**src/rtl/csa_pkg.sv**
```systemverilog
// Shared constants, pipeline rank record and section-boundary helpers for the
// pipelined carry-select adder/subtractor.
package csa_pkg;

   localparam int MAX_W      = 64;
   localparam int DEF_WIDTH  = 28;
   localparam int DEF_STAGES = 2;
   localparam int DEF_BLK    = 4;
   localparam int NBLK       = (DEF_WIDTH + DEF_BLK - 1) / DEF_BLK;

   // Every rank has the same shape; low operand bits that a section has already
   // consumed are carried along unused and trimmed by synthesis.
   typedef struct packed {
      logic             valid;
      logic             carry;
      logic [MAX_W:0]   psum;
      logic [MAX_W-1:0] a;
      logic [MAX_W-1:0] b;
   } rank_t;

   function automatic int num_blocks(input int width, input int blk);
      return (width + blk - 1) / blk;
   endfunction

   function automatic int section_lsb(input int k, input int width, input int stages, input int blk);
      int lsb;
      if (k >= stages) lsb = width;
      else             lsb = blk * ((k * num_blocks(width, blk)) / stages);
      return lsb;
   endfunction

   function automatic int block_section(input int j, input int width, input int stages, input int blk);
      int sec;
      sec = 0;
      for (int k = 1; k < stages; k++) begin
         if (j * blk >= section_lsb(k, width, stages, blk)) sec = k;
         else                                               sec = sec;
      end
      return sec;
   endfunction

endpackage

```
**src/rtl/csa_select_block.sv**
```systemverilog
// One carry-select block: both carry-in hypotheses are summed in parallel and
// the real carry-in picks the result.
module csa_select_block #(
   parameter int W = 4
) (
   input  logic [W-1:0] a,
   input  logic [W-1:0] b,
   input  logic         cin,
   output logic [W-1:0] sum,
   output logic         cout
);

   logic [W:0] sum0_s;
   logic [W:0] sum1_s;

   assign sum0_s      = {1'b0, a} + {1'b0, b};
   assign sum1_s      = {1'b0, a} + {1'b0, b} + {{W{1'b0}}, 1'b1};
   assign {cout, sum} = cin ? sum1_s : sum0_s;

endmodule

```
**src/rtl/pipelined_csa_adder_param.sv**
```systemverilog
// Pipelined carry-select adder/subtractor with valid/ready flow control and bubble collapse.
// Optional signed-overflow output is built when CSA_OVF_EN is defined.
module pipelined_csa_adder_param
   import csa_pkg::*;
#(
   parameter int WIDTH  = 28,
   parameter int STAGES = 2,
   parameter int BLK    = 4
) (
   input  logic             clk,
   input  logic             rstn,
   input  logic             in_valid,
   output logic             in_ready,
   input  logic [WIDTH-1:0] a,
   input  logic [WIDTH-1:0] b,
   input  logic             c_in,
   input  logic             sub,
   output logic             out_valid,
   input  logic             out_ready,
   output logic [WIDTH:0]   sum
`ifdef CSA_OVF_EN
   ,
   output logic             ovf
`endif
);

   localparam int NB = num_blocks(WIDTH, BLK);

   rank_t            rank_r [STAGES+1];
   rank_t            next_s [STAGES];
   rank_t            in_s;
   logic [STAGES:0]  free_s;
   logic [WIDTH-1:0] bsum_s;
   logic [NB-1:0]    cout_s;

   // A rank can load when out_ready is high or any rank from it onward is empty.
   always_comb begin
      logic hole;
      free_s = '0;
      for (int r = 0; r <= STAGES; r++) begin
         hole = 1'b0;
         for (int q = r; q <= STAGES; q++) hole = hole | ~rank_r[q].valid;
         free_s[r] = hole | out_ready;
      end
   end

   assign in_ready = free_s[0];

   // Subtraction folds into addition of ~b with the inverted borrow.
   always_comb begin
      in_s                  = '0;
      in_s.valid            = in_valid;
      in_s.carry            = c_in ^ sub;
      in_s.a[WIDTH-1:0]     = a;
      in_s.b[WIDTH-1:0]     = sub ? ~b : b;
   end

   for (genvar j = 0; j < NB; j++) begin : g_blk
      localparam int LO    = j * BLK;
      localparam int HI    = (LO + BLK < WIDTH) ? LO + BLK : WIDTH;
      localparam int SEC   = block_section(j, WIDTH, STAGES, BLK);
      localparam bit FIRST = (LO == section_lsb(SEC, WIDTH, STAGES, BLK));
      logic cin_s;

      // The first block of a section takes the carry registered by the previous rank.
      if (FIRST) begin : g_first
         assign cin_s = rank_r[SEC].carry;
      end else begin : g_chain
         assign cin_s = cout_s[j-1];
      end

      csa_select_block #(.W(HI - LO)) u_blk (
         .a    (rank_r[SEC].a[HI-1:LO]),
         .b    (rank_r[SEC].b[HI-1:LO]),
         .cin  (cin_s),
         .sum  (bsum_s[HI-1:LO]),
         .cout (cout_s[j])
      );
   end

   for (genvar k = 0; k < STAGES; k++) begin : g_sec
      localparam int LO    = section_lsb(k, WIDTH, STAGES, BLK);
      localparam int HI    = section_lsb(k + 1, WIDTH, STAGES, BLK);
      localparam int LASTB = (HI + BLK - 1) / BLK - 1;
      rank_t nxt_s;

      // Merge this section's slice into the record headed for the next rank.
      always_comb begin
         nxt_s                = rank_r[k];
         nxt_s.psum[HI-1:LO]  = bsum_s[HI-1:LO];
         nxt_s.carry          = cout_s[LASTB];
         if (k == STAGES - 1) nxt_s.psum[WIDTH] = cout_s[LASTB];
         else                 nxt_s.psum[WIDTH] = rank_r[k].psum[WIDTH];
      end

      assign next_s[k] = nxt_s;
   end

   // Rank registers: hold when blocked, otherwise shift forward.
   always_ff @(posedge clk or negedge rstn) begin
      if (!rstn) begin
         for (int r = 0; r <= STAGES; r++) rank_r[r] <= '0;
      end else begin
         if (free_s[0]) rank_r[0] <= in_s;
         for (int r = 1; r <= STAGES; r++) begin
            if (free_s[r]) rank_r[r] <= next_s[r-1];
         end
      end
   end

   assign out_valid = rank_r[STAGES].valid;
   assign sum       = rank_r[STAGES].psum[WIDTH:0];

`ifdef CSA_OVF_EN
   logic ovf_s;
   logic ovf_r;

   assign ovf_s = (next_s[STAGES-1].a[WIDTH-1] == next_s[STAGES-1].b[WIDTH-1]) &&
                  (next_s[STAGES-1].psum[WIDTH-1] != next_s[STAGES-1].a[WIDTH-1]);

   // Overflow flag travels with the output rank.
   always_ff @(posedge clk or negedge rstn) begin
      if (!rstn)               ovf_r <= 1'b0;
      else if (free_s[STAGES]) ovf_r <= ovf_s;
   end

   assign ovf = ovf_r;
`endif

endmodule

```
**config.mk**
```make
export PLATFORM = asap7
export DESIGN_NAME = pipelined_csa_adder_param
export DESIGN_NICKNAME = d
export VERILOG_FILES = /design/src/rtl/csa_pkg.sv /design/src/rtl/csa_select_block.sv /design/src/rtl/pipelined_csa_adder_param.sv
export SDC_FILE = /design/constraint.sdc
export NUM_CORES = 1
export LEC_CHECK = 0
export BUFFER_PORTS_ARGS = -buffer_cell BUFx2_ASAP7_75t_R
export CORE_ASPECT_RATIO = 0.9
export CORE_MARGIN = 1
export CORE_UTILIZATION = 30
export CORNER = TC
export CTS_CLUSTER_DIAMETER = 50
export DETAILED_ROUTE_END_ITERATION = 7
export MAX_ROUTING_LAYER = M5
export PLACE_DENSITY = 0.47
export RECOVER_POWER = 50
export REMOVE_ABC_BUFFERS = 1
export SETUP_SLACK_MARGIN = 50.0
export SLEW_MARGIN = 25
export SYNTH_ARGS = -nofsm -noshare
export SYNTH_HDL_FRONTEND = slang
export SYNTH_SLANG_ARGS = --single-unit
```
**constraint.sdc**
```tcl
# times in ps, capacitances in fF
create_clock -name clk -period 460 [get_ports clk]
set_input_delay 46 -clock clk [delete_from_list [all_inputs] [get_ports clk]]
set_output_delay 46 -clock clk [all_outputs]
set_load 1 [all_outputs]
```
==> flow_metrics.py <==
metrics = {
    "timing": {
        "fin_skew_ps": 5.99,
        "period_needed_ps": 419,
        "max_freq_ghz": 2.39,
        "tightest_slew_ps": 307,
        "finalSetupViolations": 0,
        "finalHoldViolations": 0,
        "period_share": 0.910,
        "fin_ws_ps": 41.5,
        "hold_slack_ps": 5.07,
        "slew-limit-headroom": 0.0391,
        "rsz0062_at_grt": "true",
        "drv_slew": 0,
    },
    "setup_path": {
        "crit_family": "adder cells",
        "critPathArrivalTime_ps": 482,
        "cp_slowest_cell": "DFFASRHQNx1",
        "crit_chain": "OR2x2 > MAJx2 > FAx1 > FAx1 > OR5x1 > AOI21x1 > AO31x2 > AND3x4 > XNOR2x1 > AO21x2",
        "rrSetupSlack_ps": 41,
        "cp_data_required_time_ps": 524,
        "start_kind": "flip-flop",
        "slowest_delay_ps": 61,
        "endpoint_kind": "flip-flop",
        "path_buf_inv": 0,
        "crit_type": "flip-flop to flip-flop",
        "critPathMaxFanout": 4,
        "cp_common_cell": "FAx1",
    },
    "hold_path": {
        "hold_class": "primary input to flip-flop",
    },
    "grt": {
        "grt_max_degree": 69,
        "grt_pass1_wl_um": 2970,
        "overflow": 0,
        "grt_pass1_vias": 5861,
        "gr-usage-all-layers": 0.0731,
    },
    "synthesis": {
        "synth_seq_cells": 134,
        "avgSynthCellArea_sq_um": 0.159,
        "synth_top_area_share": 0.500,
        "yosysTopAreaCell": "DFFASRHQNx1",
        "synth_area_leaders": "DFFASRHQNx1 50%, XOR2x2 8.0%, AO21x1 6.9%",
        "ys_seq_area_frac": 0.500,
        "synthCells": 638,
        "yosys_warnings": 1,
        "synth_area_sq_um": 102,
        "ys_types": 31,
    },
    "detailed_routing": {
        "drt_iter0_drc": 138,
        "wl_per_cell_um": 1.69,
        "first_pass_iters": 3,
        "finalWirelength_um": 1850,
        "postRouteAntennaNets": 0,
        "drcViolationCount": 0,
        "num_vias": 6250,
        "viasPerCell": 5.73,
    },
    "clock_tree": {
        "clockBufferDepth": 2,
        "ctsHtreeMaxLevel": 4,
        "root_buffer": "BUFx4",
        "cts_tree": "done",
        "numCtsBuffers": 17,
        "clock_latency_ps": 85,
        "cts_resized": 0,
        "cts_num_sinks": 134,
        "clkTransAtPathRegs_ps": 17,
    },
    "cells_and_area": {
        "drive_gt1_frac": 0.398,
        "fillers": 1686,
        "seq_area_sq_um": 50.8,
        "multi_input_area_sq_um": 45.9,
        "final_cell_mix": "166 x BUFx2, 134 x DFFASRHQNx1, 134 x TIEHIx1",
        "nets": 1031,
        "num_antenna_cells": 0,
        "areaGrowthSynthToFinish_pct": 26.1,
        "layout_commonest_cell": "BUFx2",
    },
    "floorplanning": {
        "core-area_sq_um": 334,
        "ioPinCount": 93,
        "fp.dieH_um": 19.5,
        "rows": 64,
        "dieArea_sq_um": 416,
        "start_util": 0.304,
        "die_w_um": 21.4,
    },
    "placed_design": {
        "place.gp.congestion": 0.556,
        "hpwl_um": 1270,
        "dp_slack_ps": 31.0,
        "io_buffer_count": 92,
    },
    "power": {
        "peakVddDrop_mv": 2.71,
        "p_leak_nw": 80.1,
        "powerDensity_nw_per_um2": 10300,
        "total_power_mw": 1.32,
    },
    "flow_run": {
        "max-cap-violations": 0,
    },
    "run_status": {
        "status": "complete, no violations",
    },
}
Yosys cell counts:
cell type,number
AND2x2,47
AND3x1,3
AND3x4,1
AND4x1,2
AND4x2,2
AO21x1,80
AO21x2,6
AO31x2,2
AO32x2,1
AOI21x1,27
AOI22x1,2
BUFx2,31
DFFASRHQNx1,134
FAx1,18
INVx1,61
MAJx2,7
NAND2x1,28
NAND3x1,1
NOR2x1,77
NOR3x1,1
OA211x2,1
OA21x2,22
OA31x2,1
OR2x2,8
OR3x1,2
OR5x1,1
TIEHIx1,1
XNOR2x1,8
XNOR2x2,11
XOR2x1,1
XOR2x2,51
report_power, final:
part	leakage [nW]	internal [mW]	switching (mW)
Sequential	24.0	0.427	0.0584
Combinational	49.5	0.284	0.225
Clock	6.65	0.179	0.146
Total	80.1	0.890	0.429
worst reg2reg max path: stages, from the launching register on:
cell and delay [ps]:
DFFASRHQNx1 61, OR2x2 28, MAJx2 30, FAx1 31, FAx1 60, OR5x1 58
AOI21x1 21, AO31x2 30, AND3x4 32, XNOR2x1 22, AO21x2 25
sequential cells by signal, indices dropped and copies added, names as in the netlist:
register / flops
g_blk.cin_s: 2
g_sec.nxt_s: 102
out_valid: 1
sum: 29
layer usage:
| metal | part of all wire | vias to the layer above | wire length (um) | track usage |
|---|---|---|---|---|
| M1 | - | 2455 | - | - |
| M2 | 0.47 | 3550 | 872 | 0.143 |
| M3 | 0.45 | 189 | 823 | 0.0994 |
| M4 | 0.055 | 56 | 101 | 0.0196 |
| M5 | 0.027 | 0 | 50 | 0.0155 |
| M6 | 0 | 0 | 0 | - |
| M7 | 0 | - | 0 | - |
what timing repair did:
| item | 4_1_cts | 5_1_grt |
|---|---|---|
| hold endpoints to repair | 79 | 11 |
| pin swaps | 5 | 14 |
| setup endpoints to repair | 6 | 7 |
| hold buffers | 59 | 11 |
| setup buffers | 6 | 9 |
cell families (layout without fill, tap and decap cells):
logic type,Yosys count,count (layout),synth area share
AO/OA/AOI/OAI,142,142,0.140
XOR/XNOR,71,71,0.113
adder cells (fa/ha/maj),25,25,0.0452
buffers and inverters,92,284,0.0485
flip-flops,134,134,0.500
other,1,134,0.000430
AND/OR/NAND/NOR,173,173,0.153
cell type report:
class,count,area share
clock buffer,20,0.0296
clock inverter,11,0.00728
inverter,61,0.0208
multi-input combinational,411,0.358
sequential,134,0.396
tap,128,0.0291
tie,134,0.0457
timing repair buffer,192,0.113
metrics by stage:
stage	area, sq um	cells	TNS [ps]	util
detailed placement	117	975	0	0.351
finish	128	1091	0	0.384
CTS	127	1071	0	0.379
global placement	117	975	0	0.351
floorplan	105	740	-7631	-
global route	128	1091	0	0.384
path summary, 6_finish.rpt:
| path | from | endpoint | cells after the start |
|---|---|---|---|
| worst max-delay path | g_sec[0].nxt_s[64]$_DFFE_PN0P_ | g_sec[1].nxt_s[139]$_DFFE_PN0P_ | 10 |
| worst min-delay path | b[22] | g_sec[0].nxt_s[22]$_DFFE_PN0P_ | 3 |
| worst max register to register | g_sec[0].nxt_s[64]$_DFFE_PN0P_ | g_sec[1].nxt_s[139]$_DFFE_PN0P_ | 10 |
| worst min register to register | g_sec[0].nxt_s[194]$_DFFE_PN0P_ | g_sec[1].nxt_s[194]$_DFFE_PN0P_ | 1 |
| max in group asynchronous | rstn | g_sec[1].nxt_s[19]$_DFFE_PN0P_ | 3 |
| min in group asynchronous | rstn | sum[17]$_DFFE_PN0P_ | 2 |
No activity file was read; power rests on OpenSTA's default activity.
